$ cat config.mk
export PLATFORM = asap7
export DESIGN_NAME = univ_shift_reg
export DESIGN_NICKNAME = d
export VERILOG_FILES = /design/src/rtl/univ_shift_reg.sv
export SDC_FILE = /design/constraint.sdc
export NUM_CORES = 1
export LEC_CHECK = 0
export BUFFER_PORTS_ARGS = -buffer_cell BUFx2_ASAP7_75t_R
export CAP_MARGIN = 25
export CORE_UTILIZATION = 45
export CORNER = BC
export DETAILED_ROUTE_END_ITERATION = 10
export PLACE_DENSITY = 0.81
export SETUP_SLACK_MARGIN = 40.0
export SLEW_MARGIN = 20
export SYNTH_ARGS = -nofsm -noshare
export SYNTH_HDL_FRONTEND = slang
export SYNTH_SLANG_ARGS = --single-unit
$ cat constraint.sdc
# times in ps, capacitances in fF
create_clock -name clk -period 150 [get_ports clk]
set_input_delay 22.5 -clock clk [delete_from_list [all_inputs] [get_ports clk]]
set_output_delay 22.5 -clock clk [all_outputs]
set_load 2 [all_outputs]
$ cat src/rtl/univ_shift_reg.sv
// Universal shift register with parallel load, serial in/out at both ends and
// four shift/rotate modes. A multi-position shift runs under a small FSM with
// a busy/done handshake.
// Optional build macro: ARITH_SHIFT_EN turns mode 01 into an arithmetic right
// shift (the MSB refills itself and sInL is ignored). Without it, mode 01 is a
// logical right shift filled from sInL.
module univ_shift_reg #(
  parameter int WIDTH = 8,
  parameter int CNT_W = $clog2(WIDTH) + 1
) (
  input  logic             clk,
  input  logic             nRst,
  input  logic             load,
  input  logic [WIDTH-1:0] dIn,
  input  logic             start,
  input  logic [1:0]       mode,
  input  logic [CNT_W-1:0] shAmt,
  input  logic             sInL,
  input  logic             sInR,
  output logic [WIDTH-1:0] dOut,
  output logic             sOutL,
  output logic             sOutR,
  output logic             busy,
  output logic             done
);

  localparam logic [CNT_W-1:0] MAX_CNT = CNT_W'(WIDTH);
  localparam logic [CNT_W-1:0] ONE_CNT = CNT_W'(1);

  typedef enum logic [1:0] {
    IDLE  = 2'd0,
    SHIFT = 2'd1,
    DONE  = 2'd2
  } state_t;

  localparam logic [1:0] MODE_SHL = 2'b00;
  localparam logic [1:0] MODE_SHR = 2'b01;
  localparam logic [1:0] MODE_ROL = 2'b10;
  localparam logic [1:0] MODE_ROR = 2'b11;

  state_t           state;
  logic [CNT_W-1:0] count;
  logic [1:0]       modeLat;
  logic [CNT_W-1:0] startCnt;
  logic             fillMsb;
  logic [WIDTH-1:0] shifted;

  // Serial outputs are plain taps of the register ends.
  assign sOutL = dOut[WIDTH-1];
  assign sOutR = dOut[0];

  // Shift amounts beyond the register width clamp to a full-width operation.
  always_comb begin
    startCnt = shAmt;
    if (shAmt > MAX_CNT) begin
      startCnt = MAX_CNT;
    end
  end

  // Bit that enters at the MSB on a right shift (sign copy or serial input).
  always_comb begin
`ifdef ARITH_SHIFT_EN
    fillMsb = dOut[WIDTH-1];
`else
    fillMsb = sInL;
`endif
  end

  // One-position step using the mode latched at start; serial fills are live.
  always_comb begin
    shifted = dOut;
    case (modeLat)
      MODE_SHL: shifted = {dOut[WIDTH-2:0], sInR};
      MODE_SHR: shifted = {fillMsb, dOut[WIDTH-1:1]};
      MODE_ROL: shifted = {dOut[WIDTH-2:0], dOut[WIDTH-1]};
      MODE_ROR: shifted = {dOut[0], dOut[WIDTH-1:1]};
      default:  shifted = dOut;
    endcase
  end

  // Control FSM and datapath register; busy/done are registered with the state.
  always_ff @(posedge clk or negedge nRst) begin
    if (!nRst) begin
      state   <= IDLE;
      dOut    <= '0;
      count   <= '0;
      modeLat <= '0;
      busy    <= 1'b0;
      done    <= 1'b0;
    end else begin
      busy <= 1'b0;
      done <= 1'b0;
      case (state)
        IDLE: begin
          if (load) begin
            dOut <= dIn;
          end else if (start) begin
            modeLat <= mode;
            count   <= startCnt;
            if (startCnt != '0) begin
              state <= SHIFT;
              busy  <= 1'b1;
            end else begin
              state <= DONE;
              done  <= 1'b1;
            end
          end
        end
        SHIFT: begin
          dOut  <= shifted;
          count <= count - ONE_CNT;
          if (count == ONE_CNT) begin
            state <= DONE;
            done  <= 1'b1;
          end else begin
            busy <= 1'b1;
          end
        end
        DONE: begin
          state <= IDLE;
        end
        default: begin
          state <= IDLE;
        end
      endcase
    end
  end

endmodule

==> results by group, run 1 <==
Outcome
  – Status: finished clean

Synthesis
  – Dominant cell by count in the synthesized netlist: DFFASRHQNx1
  – Synthesized area per cell: 0.1402 µm²
  – Post-synth top area cell: DFFASRHQNx1
  – Yosys warns: 1
  – #FFs+latches synth: 18
  – Post-synth ARST share: 100.0%
  – Post-Synthesis Cells: roughly 110
  – Top FF cell, synth: DFFASRHQNx1
  – Cell Area, Synth: ~16 µm²
  – Seq/Total Area, Yosys: 42.70%
  – Netlist cell types: 26
  – Synth top area share: between 40% and 50%
  – Synth area leaders: DFFASRHQNx1 43%, OA21x2 5.1%, NOR2x1 4.9%
  – Synth top cells by count: 18 x DFFASRHQNx1, 16 x INVx1, 9 x NOR2x1

Hold path
  – Worst min path class: input pin to flop

Worst setup path
  – Critical Path End: state[0]
  – Reg-to-Reg Start: state[0]
  – Critical path class: flop to flop
  – Critical path required time: 173 ps
  – Startpoint types: flop
  – Crit Reg-Reg Endpoint: state[0]
  – CP Data Arrival Time: about 170 ps
  – R2R Setup Slk: 1 ps
  – Critical-path maximum fanout: 6
  – Crit path launch: state[0]
  – Crit. End Element: flop
  – Worst R2R Path Depth: 4

Pwr
  – P_leak: roughly 11 nW
  – Max IR drop VDD: 0.04412 V
  – Power density over the cells: 64240 nW/µm²

Clock network
  – Total CTS buffers: 3
  – Latest clock arrival within the worst-skew pair: 33 ps
  – TritonCTS clock tree: done
  – Reg clk slew, reported paths: about 23 ps
  – H-tree Lvls: 1
  – Clock Path Buffers: 2
  – Clk root buf: BUFx2
  – # clock sinks: 18

Cells and area
  – Fin cells: between 200 and 250
  – Share of layout cells above drive strength 1: 49.21%
  – Ant diodes: 0
  – Fillers: 176
  – Nets: between 200 and 250
  – Final Cell Area: approximately 23 µm²
  – Area delta synth->final: 44.34%

GRT
  – Vias in the first global route: around 1500
  – GR Util All Layers: 8.063%
  – Total grt overflow: 0
  – First-pass GRT wire length: 627 µm
  – Largest net degree at the start of global routing: 19

Routing
  – M4 WL: between 30 and 40 µm
  – Routed WL: approximately 370 µm
  – Post-DR wirelength/cell: about 1.6 µm
  – 1st-iter DRT viols: 32
  – DR WL M3: approximately 200 µm
  – Total number of vias: approximately 1400
  – First-pass iteration count of the detailed router: 4
  – Via-per-instance ratio: around 6.0
  – DRT M2 WL: between 100 and 150 µm
  – DRC: 0
  – Antenna Nets Post-Route: 0

Die
  – Top-level I/O count: 32
  – Die span in x: between 7 and 8 µm
  – Cell Rows: 21
  – Height of the die: 7.959 µm
  – Starting Density: 47.88%
  – Core area: approximately 33 µm²
  – Die area: between 60 and 70 µm²

Timing
  – Final Hold Viols: 0
  – Final worst path period share: 99.17%
  – Finish-stage setup viols: 0
  – Worst-margin pin slew: a little under 60 ps
  – Slew Viols, Final: 0
  – Final Worst Setup Slack: 1.248 ps
  – Maximum clock rate: 6.723 GHz
  – Skew final: between 2 and 2.5 ps
  – Hold WS: about 1.7 ps
  – Normalized max-slew margin: between 80% and 90%
  – Min Tclk post-route: about 150 ps
  – RSZ-0062 raised after global routing: yes

Placement
  – GP Congestion: 0.5211
  – Dpl cells: approximately 210
  – DP Worst Slack: around 0.61 ps
  – Port Buffers: 31
  – Placed Instance Area: a little over 20 µm²
  – DPL Wire Length: approximately 280 µm

Run
  – Max_cap viols: 0
## metrics by stage
step	utilization [%]	setup TNS [ps]	total power [mW]
2_1_floorplan	-	0	1.031
3_3_place_gp	61.51	0	1.171
3_5_place_dp	61.51	0	1.189
4_1_cts	68.37	0	1.468
5_1_grt	69.11	-26.60	1.532
6_report	69.11	0	1.482
## report_power, final
group	total [mW]	switching [mW]	internal [mW]
sequential	0.378	0.0678	0.310
clock	0.114	0.0567	0.0570
combinational	0.990	0.435	0.554
## what timing repair did
| item | CTS | global route |
|---|---|---|
| setup buffers | 17 | 1 |
| pin swaps | 3 | 4 |
| hold buffers | 1 | 1 |
| endpoints found under the setup margin | 30 | 30 |
| gates cloned | 1 | 0 |
| resized for setup | 16 | 3 |
| hold endpoints to repair | 18 | 1 |
## worst min path at each step
stage	cells after the start	slack (ps)	start	end
after floorplan	0	6	nRst	busy
after global placement	1	31	nRst	dOut[0]
final	2	2	mode[1]	modeLat[1]
after detailed placement	1	31	nRst	dOut[1]
after CTS	2	0.2	mode[0]	modeLat[0]
after global routing	2	0.4	mode[1]	modeLat[1]
## cell families after synthesis
logic type,Yosys count,share of synthesized area [%]
compound gates,45,32.57
buf+inv,26,10.95
flops,18,42.70
other cells,1,0.2737
simple gates,24,13.50
## layout make-up
class	instances	area, µm²	share of cell area, %
flip-flops and latches	18	6.823	29.58
multi-input cells	69	7.436	32.24
repair inverters	1	0.04374	0.1896
clock buffers	4	0.3937	1.707
repair buffers	64	5.555	24.08
well taps	42	1.225	5.310
inverters	17	0.8019	3.477
tie cells	18	0.7873	3.413
## critical path, stage by stage, from the launching register on
cell and delay [ps]:
DFFASRHQNx1 54, BUFx3 18, AND4x2 30, BUFx6f 16
AO32x1 18
## state kept, by name, summed over array words and instances, names as in the netlist
signal and cells:
modeLat 2, done 1, count 4, busy 1
dOut 8, state 2
## cell usage in the layout (no fill, tap or decap), types with 3 or more instances in the layout
cell type,synthesis,layout
NAND2x1,4,4
BUFx6f,4,4
BUFx2,4,24
BUFx3,0,38
DFFASRHQNx1,18,18
AO21x1,8,8
AOI21x1,3,3
AO21x2,3,3
NOR2x1,9,9
INVx2,1,4
OA21x2,8,8
AND2x2,4,3
OA211x2,5,5
INVx1,16,14
AO32x1,4,4
TIEHIx1,1,18
AO221x1,5,5
OAI21x1,4,4
## routing by layer
| layer | track usage, % | up-vias | share of wire [%] |
|---|---|---|---|
| M6 | 0 | 0 | 0 |
| M4 | 2.459 | 20 | 9.9 |
| M3 | 18.64 | 86 | 54 |
| M5 | 3.470 | 0 | 4.8 |
| M2 | 14.51 | 750 | 30 |
| M7 | 0 | - | 0 |
| M1 | - | 535 | - |
(Power assumes the default switching activity.)
==> run 2: changes to the inputs <==
--- a/config.mk
+++ b/config.mk
@@ -6,4 +6,5 @@
 export NUM_CORES = 1
 export LEC_CHECK = 0
+export ABC_AREA = 0
 export BUFFER_PORTS_ARGS = -buffer_cell BUFx2_ASAP7_75t_R
 export CAP_MARGIN = 25
==> constraint.sdc (replaced) <==
# times in ps, capacitances in fF
create_clock -name clk -period 150 [get_ports clk]
set_input_delay 7.5 -clock clk [delete_from_list [all_inputs] [get_ports clk]]
set_output_delay 7.5 -clock clk [all_outputs]
set_load 2 [all_outputs]
==> run 2 against run 1 <==
- the flow now finishes with violations (hold timing)
- fmax fell by 0.14%
- routed wire length up 0.80%
- register-to-register slack is essentially flat
- power down 3.5%
- first-iteration DRC count rose by 13%
- highest routed layer unchanged
- design area up 1.6%
==> results by group, run 2 (same netlist as run 1, synthesis figures left out) <==
Clock network
  – Total CTS buffers: 3 (unchanged)
  – Reg clk slew, reported paths: 23 ps (about the same)
  – # clock sinks: 18 (unchanged)
  – Clock Path Buffers: 2 (unchanged)
  – TritonCTS clock tree: done
  – Clk root buf: BUFx2
  – H-tree Lvls: 1 (unchanged)
  – Latest clock arrival within the worst-skew pair: 33 ps (about the same)

Cells and area
  – Most common cell after layout, fill and taps aside: BUFx2
  – Fin cells: 240 (+3.0%)
  – Ant diodes: 0 (unchanged)
  – Share of layout cells above drive strength 1: 53.03% (+3.8 points)
  – Area delta synth->final: 46.71%
  – Max FFs per register: 8 (unchanged)
  – Fillers: 192 (+9.1%)
  – Nets: 219 (+3.3%)
  – Top reg by flops: dOut
  – Biggest regs: dOut (8), count (4)
  – Most frequent cells in the layout: 40 x BUFx2, 30 x BUFx3, 18 x DFFASRHQNx1, 18 x TIEHIx1, 10 x INVx1

Timing
  – Final Hold Viols: 1 (+1)
  – Setup_tns: 0 ps (unchanged)
  – Normalized max-slew margin: 80.20% (-1.3 points)
  – Finish-stage setup viols: 0 (unchanged)
  – Hold WS: -0.5506 ps (-2.250 ps)
  – Worst-margin pin slew: 63.36 ps (+4.264 ps)
  – RSZ-0062 raised after global routing: yes
  – Final worst path period share: 99.31% (+0.14 points)
  – Slew Viols, Final: 0 (unchanged)
  – Min Tclk post-route: 149.0 ps (+0.2092 ps)
  – Maximum clock rate: 6.713 GHz (-0.14%)
  – Skew final: 2.477 ps (+0.06264 ps)

Die
  – Cell Rows: 21 (unchanged)
  – Starting Density: 47.88% (unchanged)
  – Die span in x: 7.959 µm (unchanged)
  – Top-level I/O count: 32 (unchanged)
  – Height of the die: 7.959 µm (unchanged)
  – Core area: 33.37 µm² (unchanged)
  – Die area: 63.35 µm² (unchanged)

Worst setup path
  – Critical path class: flop to flop
  – Crit. End Element: flop
  – Critical path required time: 181 ps (+8 ps)
  – Critical-path maximum fanout: 4 (-2)
  – R2R Setup Slk: 1 ps (about the same)
  – Critical Path End: modeLat[1]
  – Crit path launch: state[0]
  – Worst R2R Path Depth: 5 (+1)
  – Crit Reg-Reg Endpoint: modeLat[1]
  – Startpoint types: flop
  – Reg-to-Reg Start: state[0]
  – CP Data Arrival Time: 180 ps (+8 ps)

Pwr
  – Max IR drop VDD: 0.04056 V (-8.1%)
  – Power density over the cells: 60990 nW/µm² (-5.1%)
  – Final Total Pwr: 1.430 mW (-3.5%)
  – P_leak: 11.56 nW (+0.81%)

Routing
  – Total number of vias: 1396 (+0.36%)
  – Post-DR wirelength/cell: 1.567 µm (-2.1%)
  – Via-per-instance ratio: 5.817 (-2.6%)
  – 1st-iter DRT viols: 36 (+13%)
  – First-pass iteration count of the detailed router: 2 (-2)
  – M4 WL: 35 µm (-5.4%)
  – DRC: 0 (unchanged)
  – Routed WL: 376 µm (+0.80%)
  – Antenna Nets Post-Route: 0 (unchanged)
  – DRT M2 WL: 118 µm (+4.4%)
  – Max Used Layer: M5
  – DR WL M3: 199 µm (-2.0%)

GRT
  – Total grt overflow: 0 (unchanged)
  – Vias in the first global route: 1468 (+0.89%)
  – First-pass GRT wire length: 630 µm (+0.48%)
  – Largest net degree at the start of global routing: 19 (unchanged)
  – GR Util All Layers: 8.122% (+0.059 points)

Placement
  – GP Congestion: 0.5211 (unchanged)
  – Port Buffers: 31 (unchanged)
  – Dpl cells: 208 (unchanged)
  – DPL Wire Length: 284.6 µm (unchanged)

Outcome
  – Status: complete, but fails checks
  – Failing checks: hold timing

Run
  – Max_cap viols: 0 (unchanged)

Hold path
  – Worst min path class: input pin to async pin
==> run 2: cell types whose count changed in the layout (fill, tap and decap cells not counted) <==
| cell | before | now |
|---|---|---|
| BUFx3 | 38 | 30 |
| INVx1 | 14 | 10 |
| BUFx6f | 4 | 3 |
| BUFx2 | 24 | 40 |
| INVx2 | 4 | 8 |
==> run 2: where the power goes <==
part | switching (mW) | internal [mW]
clock | 0.0576 | 0.0571
combinational | 0.413 | 0.508
sequential | 0.0842 | 0.310
==> run 2: layout make-up <==
type                            count  area, µm²  share of cell area, %
Timing Repair inverter              1    0.04374                 0.1866
Multi-Input combinational cell     69      7.436                  31.72
Sequential cell                    18      6.823                  29.10
Tie cell                           18     0.7873                  3.358
Tap cell                           42      1.225                  5.224
Timing Repair Buffer               71      5.876                  25.06
Inverter                           17     0.8602                  3.669
Clock buffer                        4     0.3937                  1.679
==> run 2: how the worst min path moves through the flow <==
stage	endpoint	slack, ps	startpoint	cells past startpoint
6_report	dOut[1]	-0.6	nRst	3
5_1_grt	dOut[1]	0.04	nRst	3
4_1_cts	dOut[6]	0.008	dIn[6]	3
3_5_place_dp	dOut[1]	16	nRst	1
3_3_place_gp	dOut[0]	16	nRst	1
2_1_floorplan	busy	-9	nRst	0
==> run 2: critical path: stages, from the launching register on <==
cell and delay (ps):
DFFASRHQNx1 54, BUFx3 18, AND4x2 29, BUFx3 17, NOR2x1 7, AO21x2 19
==> run 2: per-stage QoR <==
stage | hold WS, ps | utilization (%) | setup slack (ps) | cell area, µm²
6_report | -0.5506 | 70.25 | 1.039 | 23.44
2_1_floorplan | -9.404 | - | 6.983 | 16.77
5_1_grt | 0.04407 | 70.25 | -3.178 | 23.44
3_5_place_dp | 15.58 | 61.51 | 0.6091 | 20.53
3_3_place_gp | 15.91 | 61.51 | 4.355 | 20.53
4_1_cts | 0.007775 | 69.16 | 1.644 | 23.08
==> run 2: what timing repair did <==
action                                  4_1_cts  5_1_grt
gates resized for setup                      14        7
setup buffers                                 7        3
pin swaps                                     3        1
cloned                                        1        0
endpoints found under the setup margin       28       29
hold endpoints to repair                     28        0
hold buffers                                 17        0
==> run 2: metal layers <==
metal / GRT usage (%) / vias up
M7: 0 / -
M6: 0 / 0
M5: 3.612 / 0
M4: 2.596 / 21
M3: 18.64 / 82
M2: 14.56 / 744
M1: - / 549
==> run 3: changes to the inputs <==
Settings changed: ABC_AREA 0 to 1, ABC_CLOCK_PERIOD_IN_PS from default to 150, PLACE_DENSITY 0.81 to 0.8.
==> run 3 against run 2 <==
- register-to-register slack improved by 4 ps
- routed wire length rose by 1.6%
- non-clock buffer count up 14
- the flow now finishes without violations
- sequential power barely moved
- utilization is 0.17 points lower
- synthesized cell count is 26% higher
==> results by group, run 3 <==
Outcome
  – Status: finished clean

Worst setup path
  – Critical path required time: 172 ps (-9 ps)
  – Crit. End Element: flop
  – Reg-to-Reg Start: state[0]
  – Startpoint types: flop
  – Critical-path maximum fanout: 8 (+4)
  – Critical Path Max Stage Delay: 44 ps (-10 ps)
  – CP Data Arrival Time: 166 ps (-14 ps)
  – Slowest-stage cell, CP: DFFASRHQNx1
  – Crit Reg-Reg Endpoint: dOut[0]
  – Critical path class: flop to flop
  – CP Cell Sequence: BUFx6f -> INVx8 -> NAND2x2 -> BUFx6f -> AO21x1 -> NOR2x1 -> OAI21x1
  – R2R Setup Slk: 5 ps (+4 ps)
  – Logic depth of the worst path, buffers included: 7 (+2)
  – Worst R2R Path Depth: 7 (+2)
  – Critical Path End: dOut[0]
  – Crit path launch: state[0]
  – Most common cell on crit path: BUFx6f
  – Crit-path leading delay family: flip-flops
  – CP Buf/Inv Count: 3 (+1)

Clock network
  – Latest clock arrival within the worst-skew pair: 33 ps (about the same)
  – # clock sinks: 18 (unchanged)
  – Clk root buf: BUFx2
  – H-tree Lvls: 1 (unchanged)
  – Reg clk slew, reported paths: 22 ps (-2 ps)
  – Clock Path Buffers: 2 (unchanged)
  – Total CTS buffers: 3 (unchanged)
  – TritonCTS clock tree: done

Hold path
  – Worst min path class: input pin to flop

Synthesis
  – Post-synth top area cell: DFFASRHQNx1
  – Yosys warns: 1 (unchanged)
  – Top FF cell, synth: DFFASRHQNx1
  – Synth area leaders: DFFASRHQNx1 36%, NAND2x1 11%, OAI21x1 8.7%
  – Post-synth ARST share: 100.0% (unchanged)
  – Dominant cell by count in the synthesized netlist: NAND2x1
  – Synth top area share: 36.42% (-6.3 points)
  – Netlist cell types: 23 (-12%)
  – Cell Area, Synth: 18.74 µm² (+17%)
  – #FFs+latches synth: 18 (unchanged)
  – Post-Synthesis Cells: 144 (+26%)
  – Synth top cells by count: 24 x NAND2x1, 18 x DFFASRHQNx1, 18 x INVx1
  – Synthesized area per cell: 0.1301 µm² (-7.2%)
  – Seq/Total Area, Yosys: 36.42% (-6.3 points)

Placement
  – Placed Instance Area: 23.47 µm² (+14%)
  – GP Congestion: 0.4776 (-8.3%)
  – Port Buffers: 31 (unchanged)
  – DPL Wire Length: 276.5 µm (-2.8%)
  – DP Worst Slack: 2.543 ps (+1.933 ps)

Pwr
  – P_leak: 15.41 nW (+33%)
  – Int Pwr: 0.9393 mW (+7.3%)
  – Switching power: 0.7419 mW (+34%)
  – Final Total Pwr: 1.681 mW (+18%)
  – Combinational share of power: 71.6% (+7.2 points)
  – Reg power frac: 23.6% (-4.0 points)
  – Power density over the cells: 60120 nW/µm² (-1.4%)
  – Clock share of power: 4.8% (-3.2 points)
  – Max IR drop VDD: 0.01695 V (-58%)
  – Net Sw Frac: 44.13% (+5.3 points)

Cells and area
  – Ant diodes: 0 (unchanged)
  – Most common cell after layout, fill and taps aside: BUFx2
  – Max FFs per register: 8 (unchanged)
  – Top reg by flops: dOut
  – Fillers: 198 (+3.1%)
  – Area delta synth->final: 49.26%
  – Biggest regs: dOut (8), count (4)
  – Final Cell Area: 27.96 µm² (+19%)
  – Nets: 264 (+21%)
  – Multi-input logic area: 10.28 µm² (+38%)
  – Seq. cell area: 6.823 µm² (unchanged)
  – Share of layout cells above drive strength 1: 49.17% (-3.9 points)
  – Most frequent cells in the layout: 48 x BUFx2, 31 x BUFx3, 21 x NAND2x1

Die
  – Height of the die: 8.452 µm (+6.2%)
  – Cell Rows: 23 (+9.5%)
  – Top-level I/O count: 32 (unchanged)
  – Die area: 71.44 µm² (+13%)
  – Die span in x: 8.452 µm (+6.2%)
  – Starting Density: 46.95% (-0.93 points)
  – Core area: 39.91 µm² (+20%)

Routing
  – Total number of vias: 1541 (+10%)
  – DRC: 0 (unchanged)
  – M4 WL: 36 µm (+2.9%)
  – DRT M2 WL: 126 µm (+6.8%)
  – Antenna Nets Post-Route: 0 (unchanged)
  – DR WL M3: 202 µm (+1.5%)
  – 1st-iter DRT viols: 13 (-64%)
  – Post-DR wirelength/cell: 1.326 µm (-15%)
  – First-pass iteration count of the detailed router: 3 (+1)
  – Routed WL: 382 µm (+1.6%)
  – Via-per-instance ratio: 5.351 (-8.0%)

Run
  – Max_cap viols: 0 (unchanged)

GRT
  – Total grt overflow: 0 (unchanged)
  – GR Util All Layers: 7.490% (-0.63 points)
  – Vias in the first global route: 1575 (+7.3%)
  – Largest net degree at the start of global routing: 19 (unchanged)
  – First-pass GRT wire length: 672 µm (+6.7%)

Timing
  – Min Tclk post-route: 144.5 ps (-4.459 ps)
  – Normalized max-slew margin: 80.50% (+0.30 points)
  – Maximum clock rate: 6.920 GHz (+3.1%)
  – Finish-stage setup viols: 0 (unchanged)
  – Final Worst Setup Slack: 5.498 ps (+4.459 ps)
  – Setup_tns: 0 ps (unchanged)
  – RSZ-0062 raised after global routing: yes
  – Final Hold Viols: 0 (-1)
  – Worst-margin pin slew: 62.41 ps (-0.9509 ps)
  – Final worst path period share: 96.33% (-3.0 points)
  – Slew Viols, Final: 0 (unchanged)
  – Skew final: 2.384 ps (-0.09297 ps)
  – Hold WS: 0.7475 ps (+1.298 ps)
[run 3: changes by cell type after synthesis, moves of 5 or more]
cell | previous run | this run
NAND2x1 | 4 | 24
AOI21x1 | 3 | 13
OAI21x1 | 4 | 14
AND3x1 | 2 | 10
OA211x2 | 5 | 0
AO221x1 | 5 | 0
OA21x2 | 8 | 3
[run 3: power by group through the flow]
stage               clock (mW)  sequential, mW  combinational (mW)
CTS                     0.0828           0.395                1.20
global route            0.0861           0.401                1.26
floorplan                    0           0.385               0.824
global placement             0           0.398               0.955
finish                  0.0809           0.396                1.20
detailed placement           0           0.399               0.963
[run 3: what timing repair did]
action,in CTS,in global routing
resized for setup,29,1
endpoints found under the hold margin,30,0
setup buffers,17,1
endpoints found under the setup margin,28,28
pin swaps,9,4
cloned,1,0
hold buffers,24,0
[run 3: metrics by stage]
step	cells	util [%]
6_report	288	70.08
5_1_grt	288	70.08
4_1_cts	287	69.71
3_5_place_dp	242	58.82
3_3_place_gp	242	58.82
2_1_floorplan	161	-
[run 3: worst register-to-register path, stage delays in order, from the launching register on]
cell         delay (ps)
DFFASRHQNx1          44
BUFx6f               17
INVx8                 6
NAND2x2              17
BUFx6f               20
AO21x1               13
NOR2x1                9
OAI21x1               9
[run 3: cell families (layout without fill, tap and decap cells)]
kind of cell,after synthesis,after routing,share of synthesized area (%)
other,1,18,0.2335
AOI/OAI and AO/OA,43,43,24.82
buffers and inverters,28,108,11.21
xor gates and xnor gates,1,1,0.8560
and+or+nand+nor,53,54,26.46
DFF,18,18,36.42
[run 3: worst min-delay path by stage]
stage | startpoint | end | slack, ps | cells after the start
final | shAmt[2] | count[2] | 0.7 | 4
after global routing | shAmt[2] | count[2] | 1 | 4
after CTS | shAmt[2] | count[2] | 0.7 | 4
after detailed placement | nRst | modeLat[1] | 16 | 1
after global placement | nRst | modeLat[1] | 16 | 1
after floorplan | nRst | busy | -9 | 0
[run 3: cell type report]
type	count	area share [%]
clock buffer	3	0.7821
inverter	20	4.327
multi-input combinational	98	36.76
sequential	18	24.40
tap	46	4.797
tie	18	2.815
timing repair buffer	85	26.12
[run 3: metal layers]
metal | global-route usage [%] | vias up | part of all wire [%]
M1 | - | 638 | -
M2 | 14.50 | 801 | 33
M3 | 16.86 | 83 | 53
M4 | 2.341 | 19 | 9.4
M5 | 2.583 | 0 | 4.2
M6 | 0 | 0 | 0
M7 | 0 | - | 0
